This run uses the ASAP7 PDK with modified .lib files. The gates' delay, capacitance and power values were changed, so the results differ from those of the original ASAP7. The other PDK files (.lef, .gds, wire RC) are unchanged.

<file path="src/rtl/rs_gf_div_seq.sv">
// Sequential GF(2^m) divider: odat = a * b^(2^m-2) via m-1 square-and-multiply steps.
// Optional divide-by-zero flag enabled by defining RS_GF_DIV_ZERO_CHECK_EN.
module rs_gf_div_seq #(
  parameter int m      = 8,
  parameter int irrpol = 285
) (
  input  logic         iclk,
  input  logic         ireset,
  input  logic         iclkena,
  input  logic         ival,
  input  logic [m-1:0] idat_a,
  input  logic [m-1:0] idat_b,
  output logic         obusy,
  output logic         oval,
  output logic [m-1:0] odat,
  output logic         oerr
);

  localparam int CW = $clog2(m);
  localparam logic [m-1:0] POLY = m'(irrpol);

  typedef enum logic {IDLE, RUN} state_t;

  // MSB-first shift-and-add multiply, reducing by the low m bits of irrpol
  function automatic logic [m-1:0] gf_mul(input logic [m-1:0] x, input logic [m-1:0] y);
    logic [m-1:0] r;
    r = '0;
    for (int i = m-1; i >= 0; i--) begin
      r = {r[m-2:0], 1'b0} ^ (r[m-1] ? POLY : '0);
      if (y[i]) r = r ^ x;
    end
    return r;
  endfunction

  state_t         state_q, state_d;
  logic [m-1:0]   acc_q, acc_d;
  logic [m-1:0]   sq_q, sq_d;
  logic [CW-1:0]  cnt_q, cnt_d;
  logic [m-1:0]   odat_q, odat_d;
  logic           oval_q, oval_d;
  logic [m-1:0]   prod_acc, prod_sq, b_sq;
`ifdef RS_GF_DIV_ZERO_CHECK_EN
  logic           zero_q, zero_d;
  logic           oerr_q, oerr_d;
`endif

  assign prod_acc = gf_mul(acc_q, sq_q);
  assign prod_sq  = gf_mul(sq_q, sq_q);
  assign b_sq     = gf_mul(idat_b, idat_b);

  always_comb begin
    state_d = state_q;
    acc_d   = acc_q;
    sq_d    = sq_q;
    cnt_d   = cnt_q;
    odat_d  = odat_q;
    oval_d  = 1'b0;
`ifdef RS_GF_DIV_ZERO_CHECK_EN
    zero_d  = zero_q;
    oerr_d  = 1'b0;
`endif
    case (state_q)
      IDLE: begin
        if (ival) begin
          acc_d   = idat_a;
          sq_d    = b_sq;
          cnt_d   = CW'(m-2);
          state_d = RUN;
`ifdef RS_GF_DIV_ZERO_CHECK_EN
          zero_d  = ~|idat_b;
`endif
        end
      end
      RUN: begin
        acc_d = prod_acc;
        sq_d  = prod_sq;
        if (cnt_q == '0) begin
          // prod_acc already includes the final b^(2^(m-1)) factor
          oval_d  = 1'b1;
          state_d = IDLE;
`ifdef RS_GF_DIV_ZERO_CHECK_EN
          odat_d  = zero_q ? '0 : prod_acc;
          oerr_d  = zero_q;
`else
          odat_d  = prod_acc;
`endif
        end else begin
          cnt_d = cnt_q - CW'(1);
        end
      end
      default: state_d = IDLE;
    endcase
  end

  always_ff @(posedge iclk) begin
    if (ireset) begin
      state_q <= IDLE;
      acc_q   <= '0;
      sq_q    <= '0;
      cnt_q   <= '0;
      odat_q  <= '0;
      oval_q  <= 1'b0;
`ifdef RS_GF_DIV_ZERO_CHECK_EN
      zero_q  <= 1'b0;
      oerr_q  <= 1'b0;
`endif
    end else if (iclkena) begin
      state_q <= state_d;
      acc_q   <= acc_d;
      sq_q    <= sq_d;
      cnt_q   <= cnt_d;
      odat_q  <= odat_d;
      oval_q  <= oval_d;
`ifdef RS_GF_DIV_ZERO_CHECK_EN
      zero_q  <= zero_d;
      oerr_q  <= oerr_d;
`endif
    end
  end

  assign obusy = (state_q == RUN);
  assign oval  = oval_q;
  assign odat  = odat_q;
`ifdef RS_GF_DIV_ZERO_CHECK_EN
  assign oerr  = oerr_q;
`else
  assign oerr  = 1'b0;
`endif

endmodule

</file>
<file path="config.mk">
export PLATFORM = asap7
export DESIGN_NAME = rs_gf_div_seq
export DESIGN_NICKNAME = d
export VERILOG_FILES = /design/src/rtl/rs_gf_div_seq.sv
export SDC_FILE = /design/constraint.sdc
export NUM_CORES = 1
export LEC_CHECK = 0
export ABC_AREA = 1
export BUFFER_PORTS_ARGS = -buffer_cell BUFx2_ASAP7_75t_R
export CORE_ASPECT_RATIO = 0.7
export CORE_MARGIN = 1
export CORE_UTILIZATION = 45
export CORNER = TC
export CTS_CLUSTER_DIAMETER = 30
export CTS_CLUSTER_SIZE = 12
export DETAILED_ROUTE_END_ITERATION = 8
export PLACE_DENSITY = 0.72
export RECOVER_POWER = 50
export SLEW_MARGIN = 20
export SYNTH_ARGS = -nofsm -noshare
export SYNTH_HDL_FRONTEND = slang
export SYNTH_SLANG_ARGS = --single-unit
export TC_NLDM_LIB_FILES = /design/modified/asap7sc7p5t_AO_RVT_TT_nldm_211120.lib /design/modified/asap7sc7p5t_INVBUF_RVT_TT_nldm_220122.lib /design/modified/asap7sc7p5t_OA_RVT_TT_nldm_211120.lib /design/modified/asap7sc7p5t_SIMPLE_RVT_TT_nldm_211120.lib /design/modified/asap7sc7p5t_SEQ_RVT_TT_nldm_220123.lib
</file>
<file path="constraint.sdc">
# times in ps, capacitances in fF
create_clock -name iclk -period 875 [get_ports iclk]
set_input_delay 131.25 -clock iclk [delete_from_list [all_inputs] [get_ports iclk]]
set_output_delay 131.25 -clock iclk [all_outputs]
set_load 5 [all_outputs]
</file>
<file path="asap7_excerpts/config.mk">
# From asap7/config.mk (excerpt)
# The design's config.mk overrides what is set with ?=.
export DONT_USE_CELLS          = *x1p*_ASAP7* *xp*_ASAP7*
export DONT_USE_CELLS          += SDF* ICG*
export IO_PLACER_H             ?= M4
export IO_PLACER_V             ?= M5
export MIN_ROUTING_LAYER       ?= M2
export MIN_CLK_ROUTING_LAYER   ?= M4
export MAX_ROUTING_LAYER       ?= M7
</file>
<file path="asap7_excerpts/tech.lef">
# From asap7/lef/asap7_tech_1x_201209.lef (excerpt)
LAYER M1
  TYPE ROUTING ;
  DIRECTION VERTICAL ;
  PITCH 0.036 ;
  WIDTH 0.018 ;
END M1
LAYER M2
  TYPE ROUTING ;
  DIRECTION HORIZONTAL ;
  WIDTH 0.018 ;
  PITCH 0.045 0.036 ;
END M2
LAYER M3
  TYPE ROUTING ;
  DIRECTION VERTICAL ;
  PITCH 0.036 ;
  WIDTH 0.018 ;
END M3
LAYER M4
  TYPE ROUTING ;
  DIRECTION HORIZONTAL ;
  PITCH 0.048 ;
  WIDTH 0.024 ;
END M4
LAYER M5
  TYPE ROUTING ;
  DIRECTION VERTICAL ;
  PITCH 0.048 ;
  WIDTH 0.024 ;
END M5
LAYER M6
  TYPE ROUTING ;
  DIRECTION HORIZONTAL ;
  PITCH 0.064 ;
  WIDTH 0.032 ;
END M6
LAYER M7
  TYPE ROUTING ;
  DIRECTION VERTICAL ;
  PITCH 0.064 ;
  WIDTH 0.032 ;
  TYPE ROUTING ;
  DIRECTION VERTICAL ;
END M7
# From asap7/lef/asap7sc7p5t_28_R_1x_220121a.lef (excerpt)
SITE asap7sc7p5t
  CLASS CORE ;
  SIZE 0.054 BY 0.270 ;
END asap7sc7p5t
</file>
<file path="asap7_excerpts/setRC.tcl">
# From asap7/setRC.tcl (excerpt)
# kohm/um and fF/um, for estimates until the routed wires are extracted.
set_layer_rc -layer M2 -resistance 4.62311E-02 -capacitance 1.84542E-01
set_layer_rc -layer M3 -resistance 3.63251E-02 -capacitance 1.53955E-01
set_layer_rc -layer M4 -resistance 2.03083E-02 -capacitance 1.89434E-01
set_layer_rc -layer M5 -resistance 1.93005E-02 -capacitance 1.71593E-01
set_layer_rc -layer M6 -resistance 1.18619E-02 -capacitance 1.76146E-01
set_layer_rc -layer M7 -resistance 1.25311E-02 -capacitance 1.47030E-01
set_wire_rc -signal -resistance 3.23151E-02 -capacitance 1.73323E-01
set_wire_rc -clock -resistance 5.13971E-02 -capacitance 1.44549E-01
</file>
<file path="asap7_excerpts/modified/cells.lib">
/* modified .lib (not the original values) */
/* An excerpt, not the whole library; the values are the modified ones that the flow read. It holds,
   for a selection of cell families, the type with the most total area after synthesis of the first
   run. Some cells of the worst setup path after layout of the first run are included. Some of that
   path's arcs have their delay table, with only the index points near the path's slews and loads.
   Where several tables fit an arc's edges, the slowest sets its delay; tables that set no delay on
   this path are left out. The other tables are samples, cut to their first index points. Units and
   nominal conditions, the same in each file, are given once. Everything else is left out. */
/* /design/modified/asap7sc7p5t_AO_RVT_TT_nldm_211120.lib (modified) */
library (asap7sc7p5t_AO_RVT_TT_nldm_211120) {
  delay_model : table_lookup;
  capacitive_load_unit (1,ff);
  leakage_power_unit : "1pW";
  time_unit : "1ps";
  voltage_unit : "1V";
  input_threshold_pct_fall : 50;
  input_threshold_pct_rise : 50;
  nom_voltage : 0.7;
  output_threshold_pct_fall : 50;
  output_threshold_pct_rise : 50;
  slew_lower_threshold_pct_fall : 10;
  slew_lower_threshold_pct_rise : 10;
  slew_upper_threshold_pct_fall : 90;
  slew_upper_threshold_pct_rise : 90;
  lu_table_template (delay_template_7x7_x1) {
    variable_1 : input_net_transition;
    variable_2 : total_output_net_capacitance;
  }
  cell (AOI21x1_ASAP7_75t_R) {
    area : 0.11664;
    leakage_power () {
      value : 133.307;
    }
    pin (Y) {
      direction : output;
      function : "(!A1 * !B) + (!A2 * !B)";
      max_capacitance : 23.04;
      timing () {
        related_pin : "B";
        timing_sense : negative_unate;
        timing_type : combinational;
        when : "(A1 * !A2)";
        cell_rise (delay_template_7x7_x1) {
          index_1 ("10, 20, 40");
          index_2 ("11.52, 23.04");
          values ( \
            "80.9383, 147.651", \
            "85.8183, 152.462", \
            "95.6226, 162.316" \
          );
        }
      }
    }
    pin (A1) {
      direction : input;
      capacitance : 0.890016;
    }
    pin (A2) {
      direction : input;
      capacitance : 0.770631;
    }
    pin (B) {
      direction : input;
      capacitance : 0.907496;
    }
  }
}
/* /design/modified/asap7sc7p5t_INVBUF_RVT_TT_nldm_220122.lib (modified) */
library (asap7sc7p5t_INVBUF_RVT_TT_nldm_211120) {
  lu_table_template (delay_template_7x7_x1) {
    variable_1 : input_net_transition;
    variable_2 : total_output_net_capacitance;
  }
  cell (BUFx6f_ASAP7_75t_R) {
    area : 0.1458;
    leakage_power () {
      value : 442.014;
    }
    pin (Y) {
      direction : output;
      function : "A";
      max_capacitance : 184.32;
      timing () {
        related_pin : "A";
        timing_sense : positive_unate;
        timing_type : combinational;
        cell_rise (delay_template_7x7_x1) {
          index_1 ("5, 10, 20");
          index_2 ("2.88, 5.76, 11.52");
          values ( \
            "27.9089, 32.5098, 40.5895", \
            "31.1978, 35.7892, 43.8805", \
            "37.4785, 42.0512, 50.1089" \
          );
        }
      }
    }
    pin (A) {
      direction : input;
      capacitance : 1.11867;
    }
  }
  cell (INVx1_ASAP7_75t_R) {
    area : 0.04374;
    leakage_power () {
      value : 61.3906;
    }
    pin (Y) {
      direction : output;
      function : "!A";
      max_capacitance : 46.08;
    }
    pin (A) {
      direction : input;
      capacitance : 0.607529;
    }
  }
  cell (INVx8_ASAP7_75t_R) {
    area : 0.1458;
    pin (Y) {
      direction : output;
      function : "!A";
      max_capacitance : 368.64;
      timing () {
        related_pin : "A";
        timing_sense : negative_unate;
        timing_type : combinational;
        cell_fall (delay_template_7x7_x1) {
          index_1 ("160, 320");
          index_2 ("5.76, 11.52, 23.04");
          values ( \
            "30.8638, 43.3679, 62.3062", \
            "38.7524, 56.1599, 82.4561" \
          );
        }
      }
    }
    pin (A) {
      direction : input;
      capacitance : 4.51836;
    }
  }
}
/* /design/modified/asap7sc7p5t_OA_RVT_TT_nldm_211120.lib (modified) */
library (asap7sc7p5t_OA_RVT_TT_nldm_211120) {
  lu_table_template (delay_template_7x7_x1) {
    variable_1 : input_net_transition;
    variable_2 : total_output_net_capacitance;
  }
  cell (OAI21x1_ASAP7_75t_R) {
    area : 0.11664;
    leakage_power () {
      value : 145.688;
    }
    pin (Y) {
      direction : output;
      function : "(!A1 * !A2) + (!B)";
      max_capacitance : 46.08;
      timing () {
        related_pin : "A2";
        timing_sense : negative_unate;
        timing_type : combinational;
        cell_fall (delay_template_7x7_x1) {
          index_1 ("20, 40, 80");
          index_2 ("0.72, 1.44");
          values ( \
            "19.5696, 23.7567", \
            "24.7493, 29.8072", \
            "31.5089, 38.2777" \
          );
        }
      }
    }
    pin (A1) {
      direction : input;
      capacitance : 1.17914;
    }
    pin (A2) {
      direction : input;
      capacitance : 1.00965;
    }
    pin (B) {
      direction : input;
      capacitance : 1.32573;
    }
  }
}
/* /design/modified/asap7sc7p5t_SIMPLE_RVT_TT_nldm_211120.lib (modified) */
library (asap7sc7p5t_SIMPLE_RVT_TT_nldm_211120) {
  lu_table_template (delay_template_7x7_x1) {
    variable_1 : input_net_transition;
    variable_2 : total_output_net_capacitance;
  }
  power_lut_template (power_template_7x7_x1) {
    variable_1 : input_transition_time;
    variable_2 : total_output_net_capacitance;
  }
  cell (AND2x2_ASAP7_75t_R) {
    area : 0.08748;
    leakage_power () {
      value : 172.254;
    }
    pin (Y) {
      direction : output;
      function : "(A * B)";
      max_capacitance : 92.16;
      timing () {
        related_pin : "A";
        timing_sense : positive_unate;
        timing_type : combinational;
        cell_rise (delay_template_7x7_x1) {
          index_1 ("5, 10, 20");
          index_2 ("1.44, 2.88");
          values ( \
            "29.4324, 34.8597", \
            "31.267, 36.678", \
            "34.7637, 40.1654" \
          );
        }
      }
    }
    pin (A) {
      direction : input;
      capacitance : 0.468826;
    }
    pin (B) {
      direction : input;
      capacitance : 0.510532;
    }
  }
  cell (NAND2x1_ASAP7_75t_R) {
    area : 0.08748;
    leakage_power () {
      value : 100.359;
    }
    pin (Y) {
      direction : output;
      function : "(!A) + (!B)";
      max_capacitance : 46.08;
    }
    pin (A) {
      direction : input;
      capacitance : 0.950576;
    }
    pin (B) {
      direction : input;
      capacitance : 0.950718;
    }
  }
  cell (NAND2x2_ASAP7_75t_R) {
    area : 0.1458;
    pin (Y) {
      direction : output;
      function : "(!A) + (!B)";
      max_capacitance : 92.16;
      timing () {
        related_pin : "A";
        timing_sense : negative_unate;
        timing_type : combinational;
        cell_rise (delay_template_7x7_x1) {
          index_1 ("20, 40, 80");
          index_2 ("1.44, 2.88, 5.76");
          values ( \
            "28.4759, 34.0158, 44.6553", \
            "38.5665, 46.0158, 58.3967", \
            "52.6035, 63.12, 79.8003" \
          );
        }
      }
    }
    pin (A) {
      direction : input;
      capacitance : 1.84517;
    }
    pin (B) {
      direction : input;
      capacitance : 1.95794;
    }
  }
  cell (NOR2x1_ASAP7_75t_R) {
    area : 0.08748;
    leakage_power () {
      value : 137.045;
    }
    pin (Y) {
      direction : output;
      function : "(!A * !B)";
      max_capacitance : 46.08;
      internal_power () {
        related_pin : "B";
        rise_power (power_template_7x7_x1) {
          index_1 ("5, 10, 20");
          index_2 ("0.72, 1.44, 2.88");
          values ( \
            "0.159657, 0.162786, 0.165034", \
            "0.154595, 0.15941, 0.160745", \
            "0.151119, 0.153685, 0.156535" \
          );
        }
      }
    }
    pin (A) {
      direction : input;
      capacitance : 1.0314;
    }
    pin (B) {
      direction : input;
      capacitance : 1.0477;
    }
  }
  cell (NOR2x2_ASAP7_75t_R) {
    area : 0.1458;
    pin (Y) {
      direction : output;
      function : "(!A * !B)";
      max_capacitance : 92.16;
      timing () {
        related_pin : "A";
        timing_sense : negative_unate;
        timing_type : combinational;
        cell_rise (delay_template_7x7_x1) {
          index_1 ("40, 80, 160");
          index_2 ("1.44, 2.88");
          values ( \
            "22.9105, 28.3326", \
            "28.5902, 35.7658", \
            "34.7842, 44.7426" \
          );
        }
      }
    }
    pin (A) {
      direction : input;
      capacitance : 1.98871;
    }
    pin (B) {
      direction : input;
      capacitance : 2.11235;
    }
  }
  cell (OR3x1_ASAP7_75t_R) {
    area : 0.08748;
    leakage_power () {
      value : 116.568;
    }
    pin (Y) {
      direction : output;
      function : "(A) + (B) + (C)";
      max_capacitance : 46.08;
      timing () {
        related_pin : "A";
        timing_sense : positive_unate;
        timing_type : combinational;
        cell_rise (delay_template_7x7_x1) {
          index_1 ("5, 10");
          index_2 ("0.72, 1.44");
          values ( \
            "26.3433, 32.4027", \
            "29.6612, 35.7091" \
          );
        }
      }
    }
    pin (A) {
      direction : input;
      capacitance : 0.538273;
    }
    pin (B) {
      direction : input;
      capacitance : 0.503286;
    }
    pin (C) {
      direction : input;
      capacitance : 0.503547;
    }
  }
  cell (TIELOx1_ASAP7_75t_R) {
    area : 0.04374;
    leakage_power () {
      value : 2.15227;
    }
    pin (L) {
      direction : output;
      function : "0";
    }
  }
  cell (XOR2x2_ASAP7_75t_R) {
    area : 0.16038;
    leakage_power () {
      value : 471.411;
    }
    pin (Y) {
      direction : output;
      function : "(A * !B) + (!A * B)";
      max_capacitance : 92.16;
      timing () {
        related_pin : "A";
        timing_sense : negative_unate;
        timing_type : combinational;
        when : "B";
        cell_fall (delay_template_7x7_x1) {
          index_1 ("20, 40");
          index_2 ("2.88, 5.76");
          values ( \
            "60.9514, 70.3506", \
            "68.1244, 77.5877" \
          );
        }
      }
      internal_power () {
        related_pin : "B";
        when : "!A";
        rise_power (power_template_7x7_x1) {
          index_1 ("5, 10");
          index_2 ("1.44, 2.88, 5.76");
          values ( \
            "0.140622, 0.14502, 0.150641", \
            "0.138632, 0.143272, 0.148972" \
          );
        }
      }
    }
    pin (A) {
      direction : input;
      capacitance : 0.755086;
    }
    pin (B) {
      direction : input;
      capacitance : 0.797065;
    }
  }
}
/* /design/modified/asap7sc7p5t_SEQ_RVT_TT_nldm_220123.lib (modified) */
library (asap7sc7p5t_SEQ_RVT_TT_nldm_220123) {
  lu_table_template (delay_template_7x7) {
    variable_1 : input_net_transition;
    variable_2 : total_output_net_capacitance;
  }
  power_lut_template (passive_power_template_7x1) {
    variable_1 : input_transition_time;
  }
  cell (DFFHQNx1_ASAP7_75t_R) {
    area : 0.2916;
    leakage_power () {
      value : 215.953;
    }
    pin (QN) {
      direction : output;
      function : "IQN";
      max_capacitance : 46.08;
      timing () {
        related_pin : "CLK";
        timing_sense : non_unate;
        timing_type : rising_edge;
        cell_rise (delay_template_7x7) {
          index_1 ("20, 40");
          index_2 ("5.76, 11.52, 23.04, 46.08");
          values ( \
            "84.233, 109.758, 159.062, 257.1", \
            "90.0697, 115.61, 164.897, 262.939" \
          );
        }
      }
    }
    pin (CLK) {
      direction : input;
      capacitance : 0.408273;
      internal_power () {
        when : "(!D * !QN)";
        fall_power (passive_power_template_7x1) {
          index_1 ("5, 10, 20");
          values ( \
            "0.545145, 0.541885, 0.536281" \
          );
        }
      }
    }
    pin (D) {
      direction : input;
      capacitance : 0.480587;
    }
    ff (IQN,IQNN) {
      clocked_on : "CLK";
      next_state : "!D";
    }
  }
}
</file>
Results with the modified .lib:
## Cells and area after synthesis of the first run, for the excerpt's cell types

Instances and area:

| cell | count | area (um2) |
|---|---|---|
| NOR2x1 | 106 | 9.273 |
| DFFHQNx1 | 29 | 8.456 |
| XOR2x2 | 51 | 8.179 |
| AOI21x1 | 45 | 5.249 |
| OAI21x1 | 22 | 2.566 |
| INVx1 | 55 | 2.406 |
| NOR2x2 | 16 | 2.333 |
| NAND2x1 | 19 | 1.662 |
| BUFx6f | 7 | 1.021 |
| AND2x2 | 5 | 0.437 |
| NAND2x2 | 3 | 0.437 |
| OR3x1 | 2 | 0.175 |
| INVx8 | 1 | 0.146 |
| TIELOx1 | 1 | 0.044 |
| other types (22) | 112 | 14.172 |
| all cells | 474 | 56.556 |

## Cell delays on the worst setup path of the routed design of the first run

Loads are pin plus wire capacitance. Wire resistance can move a delay away from a plain table lookup.

- Kind: flip-flop to flip-flop
- Launch clock arrival: 110.3 ps

Arc by arc:

| cell | pins | edge in and out | input wire delay (ps) | input transition (ps) | fanout | output load (fF) | cell delay (ps) |
|---|---|---|---|---|---|---|---|
| DFFHQNx1 | CLK->QN | rise->rise | 0.0 | 38.3 | 13 | 15.27 | 130.5 |
| NOR2x1 | A->Y | rise->fall | 1.7 | 158.9 | 2 | 1.58 | 56.7 |
| XOR2x2 | B->Y | fall->rise | 0.1 | 59.8 | 5 | 4.96 | 102.2 |
| NOR2x1 | B->Y | rise->fall | 0.5 | 52.9 | 1 | 2.03 | 34.2 |
| NOR2x2 | A->Y | fall->rise | 0.2 | 40.6 | 2 | 2.00 | 25.0 |
| XOR2x2 | A->Y | rise->fall | 0.2 | 29.8 | 2 | 2.93 | 64.5 |
| AOI21x1 | B->Y | fall->rise | 0.3 | 31.4 | 7 | 13.66 | 103.4 |
| INVx8 | A->Y | rise->fall | 0.9 | 192.7 | 4 | 4.00 | 28.3 |
| NAND2x2 | A->Y | fall->rise | 0.4 | 41.1 | 1 | 1.80 | 40.8 |
| INVx3 | A->Y | rise->fall | 0.1 | 40.1 | 2 | 2.21 | 18.2 |
| NOR2x1 | B->Y | fall->rise | 0.1 | 20.1 | 2 | 2.19 | 26.2 |
| OAI21x1 | A2->Y | rise->fall | 0.1 | 35.3 | 1 | 1.03 | 25.6 |
| AOI21x1 | A2->Y | fall->rise | 0.1 | 47.1 | 1 | 0.56 | 26.5 |

- Arrival: 797.2 ps
- Data required time: 964.5 ps
- Path slack: 167.3 ps

Results with the modified .lib:
==> run summary, run 1 <==
Most frequent CP cell - NOR2x1
CTS Buf Count - 5
Critical path's slowest cell - DFFHQNx1
Hold wc startpoint - idat_a[3]
# nets final - 506
Dominant cells by area after synthesis - NOR2x1 (16%), DFFHQNx1 (15%), XOR2x2 (14%)
Final hold violations - 0
Synth async-reset ratio - 0
Overall track demand over capacity in global routing - 0.07086
Initial core utilization - 0.4619
WHS Endpoint - acc_q[3]
Share of cells above drive strength 1 - 0.3347
Clock share of power - 0.205
Worst-Margin Slew - 198.5 ps
Remaining DRCs - 0
CP peak stage delay - 131 ps
Wire per inst - 1.755 um
Cell Pwr Density - 2313 nW/um^2
Syn Inst Count - 474
CTS root buffer - BUFx4
Compound-Gate Fraction of Synth Area - 0.2274
Top_reg_cell synth - DFFHQNx1
GPL Wtd Cong - 0.5681
Post-synthesis register bit count - 29
Run status - finished, final reports clean
Synth area leader - NOR2x1
Syn avg cell area - 0.1193 sq um
P_int - 0.00007948 W
Total grt overflow - 0
CP cell instances - NOR2x1 -> XOR2x2 -> NOR2x1 -> NOR2x2 -> XOR2x2 -> AOI21x1 -> INVx8 -> NAND2x2 -> INVx3 -> NOR2x1 -> OAI21x1 -> AOI21x1
Switching power - 0.00005639 W
Hold buffer count at cts - 0
Unrepaired setup endpoints after global routing - no
Largest fanout on the critical path - 13
# Max-Cap Violations - 0
Seq/Total Area, Yosys - 0.1495
Area after DPL - 57.61 sq um
Tcrit/Tclk final - 0.8088
Tmin final - 707.7 ps
Hpwl dp - 780.6 um
Sw Share - 0.4148
Yosys cell types - 36
Largest net degree at the start of global routing - 24
Input/output buffers - 29
CTS tree - done
Worst Path Required - 965 ps
Flop-to-flop setup slack - 167 ps
Die ar. - 175.2 sq um
Syn Std Cell Area - 56.56 sq um
Via-to-Cell Ratio - 6.524
Clock-pin slew on the worst setup and hold paths - 38 ps
Startpoint types - register
Gate power share - 0.420
Endpoints failing setup - 0
1st-pass router iterations - 2
Initial DRC Count - 50
Most common cell in the netlist - NOR2x1
Vias in the first global route - 3472
Simple-gate area share of the yosys netlist - 0.3029
Worst clock skew - 6.273 ps
Row count - 34
Post-CTS Setup Bufs - 0
Seq pwr share - 0.375
Syn-to-layout area delta - 3.918%
Worst Hold Class - in2reg
# H-tree levels - 2
Filler cells - 608
# diodes - 0
Clk sinks - 29
First-pass GRT wire length - 1608 um
Yosys top cell area share - 0.1640
Final wirelength - 974 um
Synth Warn # - 1
Max-slew headroom - 0.3798
Worst IR Drop VDD - 0.6838 mV
Max clock buf depth - 2
Kind of critical path - reg2reg
Routed Antenna Nets - 0
Adder-Cell Fraction of Synth Area - 0
Fin. max-slew vios - 0
FMAX - 1413 MHz
Reg area - 8.456 sq um
Ports - 31
Core ar. - 122.4 sq um
Most common library cells after synthesis - NOR2x1 (106), INVx1 (55), XOR2x2 (51)
PostCTS Resize Cnt - 0
Critical Path AT - 797 ps
Worst-Skew Late Latency - 110 ps
Post-layout instance area - 58.77 sq um
Reg-to-Reg End - acc_q[2]
Worst r2r path cells - 12
Reg-to-Reg Start - sq_q[6]
Setup_tns - 0 ps
Multi-input logic area - 41.90 sq um
P_leak - 74.64 nW
Via count - 3621
Die width - 15.40 um
Die Ht - 11.38 um
Syn Nets - 494
Crit path capture type - register
Largest family of logic cells by synthesized area - simple AND/OR/NAND/NOR gates
Worst Hold Depth - 3
XOR/XNOR Fraction of Synth Area - 0.2106
==> metrics by stage <==
step	total power (W)	hold slack, ps	instances	setup slack [ps]	util
finish	0.0001360	67.13	555	167.3	0.4800
global route	0.0001410	63.07	555	139.3	0.4800
CTS	0.0001360	66.50	553	167.4	0.4782
detailed placement	0.0001095	83.01	545	180.0	0.4705
global placement	0.0001087	82.35	545	189.1	0.4705
floorplan	0.0001046	80.05	474	297.1	-
==> layout by cell type (no fill, tap or decap), drive strengths merged, types with 4 or more instances in the layout <==
master / count
NAND2: 22
BUF: 37
AOI21: 45
NOR2: 122
AOI22: 9
DFFHQN: 29
OA21: 12
NOR3: 13
INV: 67
XOR2: 52
AND2: 5
AO21: 13
AND3: 4
AOI211: 4
OA211: 4
XNOR2: 22
OAI21: 22
==> worst max-delay path by stage <==
| stage | start | endpoint | depth (start not counted) |
|---|---|---|---|
| after floorplan | sq_q[7] | acc_q[0] | 15 |
| after detailed placement | sq_q[6] | acc_q[2] | 12 |
| after CTS | sq_q[6] | acc_q[2] | 12 |
| after global routing | sq_q[6] | acc_q[2] | 12 |
| final | sq_q[6] | acc_q[2] | 12 |
| after global placement | sq_q[6] | acc_q[0] | 12 |
==> layer usage <==
layer	global-route usage	routed length, um
M2	0.1726	451
M7	0	0
M6	0	0
M4	0.01944	49
M3	0.1413	460
M5	0.007583	12
==> cell families after synthesis <==
group	Yosys count
AO/OA/AOI/OAI	110
other	1
AND/OR/NAND/NOR	169
flip-flops	29
buffers and inverters	91
XOR/XNOR	74
==> cell type report <==
type | instances | share of cell area
Multi-Input combinational cell | 353 | 0.7130
Sequential cell | 29 | 0.1439
Inverter | 65 | 0.05284
Timing Repair Buffer | 31 | 0.03969
Tap cell | 68 | 0.03374
Clock buffer | 6 | 0.01414
Clock inverter | 2 | 0.001985
Tie cell | 1 | 0.0007442
==> power by group through the flow <==
stage	Clock (W)	Combinational (W)	Sequential (W)
6_report	0.0000279	0.0000571	0.0000510
5_1_grt	0.0000297	0.0000600	0.0000514
4_1_cts	0.0000281	0.0000570	0.0000509
3_5_place_dp	0	0.0000568	0.0000527
3_3_place_gp	0	0.0000562	0.0000526
2_1_floorplan	0	0.0000604	0.0000442
==> registers in the layout, indices dropped and copies added, names as in the netlist <==
signal and flops:
odat 8, obusy 1, cnt_q 3, acc_q 8, oval 1, sq_q 8
==> critical path, delay by kind of cell, from the launching register on <==
kind                      cells  cell delay (ps)
buffers and inverters         2               46
and+or+nand+nor               5              183
AOI/OAI and AO/OA             3              155
xor gates and xnor gates      2              167
DFF                           1              131
(Power assumes the default switching activity.)
==> inputs of run 2 (changes only) <==
Clock period 875 ps to 707 ps, I/O delays scaled along.
Results with the modified .lib:
==> run summary, run 2 (synthesized netlist as in run 1, its figures left out) <==
Run status - finished, final reports clean (unchanged)
Ports - 31 (unchanged)
Overall track demand over capacity in global routing - 0.07270 (was 0.07086)
Wire length on M2 - 449 um (was 451 um)
Family with the most delay on the worst path - simple AND/OR/NAND/NOR gates (unchanged)
CP peak stage delay - 120 ps (was 131 ps)
Filler cells - 616 (was 608)
Largest fanout on the critical path - 9 (was 13)
Row count - 34 (unchanged)
Reg-to-Reg End - acc_q[0] (was acc_q[2])
Max-slew headroom - 0.3911 (was 0.3798)
GPL Wtd Cong - 0.5882 (was 0.5681)
Reg area - 8.471 sq um (was 8.456 sq um)
Worst IR Drop VDD - 1.145 mV (was 0.6838 mV)
P_leak - 76.57 nW (was 74.64 nW)
Most frequent cells in the layout - NOR2x1 (106), INVx1 (55), XOR2x2 (51) (unchanged)
Hold wc startpoint - idat_a[6] (was idat_a[3])
# Max-Cap Violations - 0 (unchanged)
1st-pass router iterations - 4 (was 2)
Via-to-Cell Ratio - 6.396 (was 6.524)
Critical path's slowest cell - DFFHQNx1 (unchanged)
Startpoint types - register (unchanged)
PnR worst setup slack - 25.89 ps (was 167.3 ps)
# H-tree levels - 2 (unchanged)
Critical Path AT - 772 ps (was 797 ps)
Worst-Margin Slew - 194.8 ps (was 198.5 ps)
Total grt overflow - 0 (unchanged)
DP Worst Slack - 36.64 ps (was 180.0 ps)
Die Ht - 11.38 um (unchanged)
Final wirelength - 989 um (was 974 um)
CTS tree - done (unchanged)
Setup_tns - 0 ps (unchanged)
Crit path capture type - register (unchanged)
Input/output buffers - 29 (unchanged)
Hpwl dp - 825.1 um (was 780.6 um)
Largest net degree at the start of global routing - 24 (unchanged)
Initial DRC Count - 42 (was 50)
# diodes - 0 (unchanged)
Worst clock skew - 5.360 ps (was 6.273 ps)
Share of cells above drive strength 1 - 0.3501 (was 0.3347)
Tmin final - 681.1 ps (was 707.7 ps)
Remaining DRCs - 0 (unchanged)
PostCTS Resize Cnt - 0 (unchanged)
Reg-to-Reg Start - acc_q[6] (was sq_q[6])
Most common cell after layout, fill and taps aside - NOR2x1 (unchanged)
Vias in the first global route - 3488 (was 3472)
Via count - 3614 (was 3621)
Worst Hold Depth - 3 (unchanged)
CTS root buffer - BUFx4 (unchanged)
Endpoints failing setup - 0 (unchanged)
Worst Path Required - 798 ps (was 965 ps)
Worst-Skew Late Latency - 111 ps (was 110 ps)
CTS Buf Count - 5 (unchanged)
Clk sinks - 29 (unchanged)
Routed Antenna Nets - 0 (unchanged)
Initial core utilization - 0.4619 (unchanged)
WHS Endpoint - acc_q[6] (was acc_q[3])
Clock-pin slew on the worst setup and hold paths - 37 ps (was 38 ps)
Final hold violations - 0 (unchanged)
Hold buffer count at cts - 0 (unchanged)
Cell Pwr Density - 2835 nW/um^2 (was 2313 nW/um^2)
Kind of critical path - reg2reg (unchanged)
First-pass GRT wire length - 1645 um (was 1608 um)
Unrepaired setup endpoints after global routing - no (unchanged)
Die width - 15.40 um (unchanged)
FMAX - 1468 MHz (was 1413 MHz)
CP cell instances - NOR2x2 -> XOR2x2 -> NOR2x1 -> NOR2x2 -> XOR2x2 -> AOI21x1 -> INVx8 -> NAND2x2 -> INVx3 -> NOR2x1 -> OAI21x1 -> AOI21x1 (was NOR2x1 -> XOR2x2 -> NOR2x1 -> NOR2x2 -> XOR2x2 -> AOI21x1 -> INVx8 -> NAND2x2 -> INVx3 -> NOR2x1 -> OAI21x1 -> AOI21x1)
Max clock buf depth - 2 (unchanged)
Worst path depth - 12 (unchanged)
Flop-to-flop setup slack - 26 ps (was 167 ps)
Multi-input logic area - 41.90 sq um (unchanged)
WL M4 - 69 um (was 49 um)
Die ar. - 175.2 sq um (unchanged)
Tcrit/Tclk final - 0.9634 (was 0.8088)
Syn-to-layout area delta - 5.516% (was 3.918%)
Post-CTS Setup Bufs - 0 (unchanged)
Post-layout instance area - 59.68 sq um (was 58.77 sq um)
Worst Hold Class - in2reg (unchanged)
Core ar. - 122.4 sq um (unchanged)
Buffers & Inverters on Critical Path - 2 (unchanged)
Worst r2r path cells - 12 (unchanged)
# nets final - 516 (was 506)
Wire per inst - 1.750 um (was 1.755 um)
M3 routed WL - 456 um (was 460 um)
Fin. max-slew vios - 0 (unchanged)
Area after DPL - 58.71 sq um (was 57.61 sq um)
[run 2: layout make-up]
cell class	count	share of cell area
tie cells	1	0.0007330
clock buffers	6	0.01393
flip-flops and latches	29	0.1419
repair buffers	41	0.05399
clock inverters	2	0.001955
multi-input cells	353	0.7022
well taps	68	0.03323
inverters	65	0.05204
[run 2: worst max path at each step]
stage / startpoint / to / slack [ps]
6_report: acc_q[6] / acc_q[0] / 26
5_1_grt: acc_q[6] / acc_q[2] / 2
4_1_cts: acc_q[6] / acc_q[0] / 25
3_5_place_dp: acc_q[6] / acc_q[0] / 37
3_3_place_gp: acc_q[6] / acc_q[2] / 47
2_1_floorplan: sq_q[7] / acc_q[0] / 129
[run 2: power breakdown]
part           leakage, nW  switching, W  internal (W)
sequential            6.13    0.00000861     0.0000505
combinational         69.1     0.0000437     0.0000320
clock                 1.32     0.0000173     0.0000170
[run 2: layer usage]
layer | global-route usage | vias to the layer above | part of all wire
M1 | - | 1517 | -
M2 | 0.1785 | 1920 | 0.45
M3 | 0.1433 | 155 | 0.46
M4 | 0.01922 | 22 | 0.070
M5 | 0.008806 | 0 | 0.014
M6 | 0 | 0 | 0
M7 | 0 | - | 0
[run 2: worst register-to-register path: stages (launching register included)]
cell	delay, ps
DFFHQNx1	120
NOR2x2	46
XOR2x2	96
NOR2x1	36
NOR2x2	26
XOR2x2	65
AOI21x1	104
INVx8	30
NAND2x2	41
INVx3	18
NOR2x1	27
OAI21x1	26
AOI21x1	27
[run 2: per-stage QoR]
stage	cells	util	total power (W)	hold WS [ps]
after floorplan	474	-	0.0001294	80.05
after CTS	565	0.4873	0.0001701	39.89
after global placement	557	0.4795	0.0001362	82.35
after detailed placement	557	0.4795	0.0001371	84.30
after global routing	565	0.4874	0.0001761	37.17
final	565	0.4874	0.0001692	41.41
==> inputs of run 3 (changes only) <==
Settings changed: CORE_UTILIZATION 45 to 55, PLACE_DENSITY 0.72 to 0.84, SLEW_MARGIN 20 to unset.
Results with the modified .lib:
==> run summary, run 3 (synthesized netlist as in run 1, its figures left out) <==
Run status - finished, final reports clean (unchanged)
Worst Hold Depth - 3 (unchanged)
Core ar. - 100.8 sq um (was 122.4 sq um)
Initial DRC Count - 38 (was 42)
Share of cells above drive strength 1 - 0.3494 (was 0.3501)
Final wirelength - 992 um (was 989 um)
Reg-to-Reg End - acc_q[0] (unchanged)
Unrepaired setup endpoints after global routing - no (unchanged)
Reg-to-Reg Start - acc_q[6] (unchanged)
Area after DPL - 58.63 sq um (was 58.71 sq um)
Die width - 14.12 um (was 15.40 um)
Worst Path Required - 797 ps (was 798 ps)
Routed Antenna Nets - 0 (unchanged)
Crit path capture type - register (unchanged)
Worst clock skew - 5.884 ps (was 5.360 ps)
# nets final - 517 (was 516)
Largest fanout on the critical path - 9 (unchanged)
Overall track demand over capacity in global routing - 0.08577 (was 0.07270)
Die ar. - 148.0 sq um (was 175.2 sq um)
GPL Wtd Cong - 0.5800 (was 0.5882)
Critical Path AT - 763 ps (was 772 ps)
CTS Buf Count - 5 (unchanged)
Clk sinks - 29 (unchanged)
# Max-Cap Violations - 0 (unchanged)
Kind of critical path - reg2reg (unchanged)
Hold buffer count at cts - 0 (unchanged)
Startpoint types - register (unchanged)
Post-CTS Setup Bufs - 0 (unchanged)
FMAX - 1485 MHz (was 1468 MHz)
Crit path capture - acc_q[0] (unchanged)
CTS tree - done (unchanged)
Remaining DRCs - 0 (unchanged)
Most common cell after layout, fill and taps aside - NOR2x1 (unchanged)
Final hold violations - 0 (unchanged)
Initial core utilization - 0.5611 (was 0.4619)
1st-pass router iterations - 4 (unchanged)
Worst r2r path cells - 14 (was 12)
# H-tree levels - 2 (unchanged)
Total grt overflow - 0 (unchanged)
Cell Pwr Density - 2832 nW/um^2 (was 2835 nW/um^2)
CP startpoint - acc_q[6] (unchanged)
CTS root buffer - BUFx4 (unchanged)
# diodes - 0 (unchanged)
Largest net degree at the start of global routing - 24 (unchanged)
Syn-to-layout area delta - 5.284% (was 5.516%)
Worst-Margin Slew - 194.6 ps (was 194.8 ps)
Via count - 3768 (was 3614)
Post-layout instance area - 59.54 sq um (was 59.68 sq um)
P_leak - 76.59 nW (was 76.57 nW)
PostCTS Resize Cnt - 0 (unchanged)
DP Worst Slack - 46.62 ps (was 36.64 ps)
Setup_tns - 0 ps (unchanged)
Ports - 31 (unchanged)
Input/output buffers - 29 (unchanged)
Worst IR Drop VDD - 0.9980 mV (was 1.145 mV)
Wire per inst - 1.771 um (was 1.750 um)
Vias in the first global route - 3578 (was 3488)
Tcrit/Tclk final - 0.9523 (was 0.9634)
Row count - 31 (was 34)
Fin. max-slew vios - 0 (unchanged)
Max clock buf depth - 2 (unchanged)
Tmin final - 673.3 ps (was 681.1 ps)
PnR worst setup slack - 33.69 ps (was 25.89 ps)
First-pass GRT wire length - 1643 um (was 1645 um)
Worst Hold Class - in2reg (unchanged)
Via-to-Cell Ratio - 6.729 (was 6.396)
Endpoints failing setup - 0 (unchanged)
Die Ht - 10.48 um (was 11.38 um)
Clock-pin slew on the worst setup and hold paths - 35 ps (was 37 ps)
Max-slew headroom - 0.3920 (was 0.3911)
Worst-Skew Late Latency - 111 ps (about the same)
Hpwl dp - 815.2 um (was 825.1 um)
Most frequent cells in the layout - NOR2x1 (106), INVx1 (55), XOR2x2 (51) (unchanged)
Flop-to-flop setup slack - 34 ps (was 26 ps)
[run 3: cell type report]
| class | count | area, sq um |
|---|---|---|
| multi-input combinational | 353 | 41.90 |
| fill | 536 | 41.25 |
| sequential | 29 | 8.456 |
| timing repair buffer | 42 | 3.310 |
| inverter | 65 | 3.106 |
| tap | 62 | 1.808 |
| clock buffer | 7 | 0.8602 |
| clock inverter | 1 | 0.05832 |
| tie | 1 | 0.04374 |
[run 3: per-layer routing]
layer | global-route usage | wire length [um] | up-vias
M7 | 0 | 0 | -
M6 | 0 | 0 | 0
M5 | 0.01427 | 17 | 0
M4 | 0.02336 | 88 | 21
M3 | 0.1779 | 497 | 174
M2 | 0.1979 | 388 | 2056
M1 | - | - | 1517
[run 3: worst min-delay path by stage]
stage,start,end,slack (ps)
2_1_floorplan,cnt_q[2],cnt_q[2],80
3_5_place_dp,cnt_q[2],cnt_q[2],83
3_3_place_gp,cnt_q[2],cnt_q[2],82
6_report,idat_a[5],acc_q[5],44
5_1_grt,idat_a[6],acc_q[6],38
4_1_cts,idat_a[1],acc_q[1],41
[run 3: metrics by stage]
stage | utilization | std cells | total power [W] | hold slack, ps
after floorplan | - | 474 | 0.0001294 | 80.05
after global placement | 0.5817 | 552 | 0.0001359 | 82.00
after detailed placement | 0.5817 | 552 | 0.0001372 | 83.27
after CTS | 0.5908 | 560 | 0.0001689 | 40.94
after global routing | 0.5908 | 560 | 0.0001746 | 38.34
final | 0.5908 | 560 | 0.0001686 | 43.57
[run 3: power breakdown]
part | internal (W) | switching (W)
Combinational | 0.0000321 | 0.0000442
Clock | 0.0000166 | 0.0000164
Sequential | 0.0000505 | 0.00000870
Total | 0.0000992 | 0.0000693
[run 3: worst max-delay path, stage by stage, from the launching register on]
cell	delay (ps)
DFFHQNx1	116
NOR2x2	63
NOR2x2	26
INVx2	14
AOI21x1	70
INVx3	27
AOI21x1	34
OAI21x1	29
AOI21x1	102
INVx8	28
NAND2x2	41
INVx3	19
NOR2x1	27
OAI21x1	25
AOI21x1	27
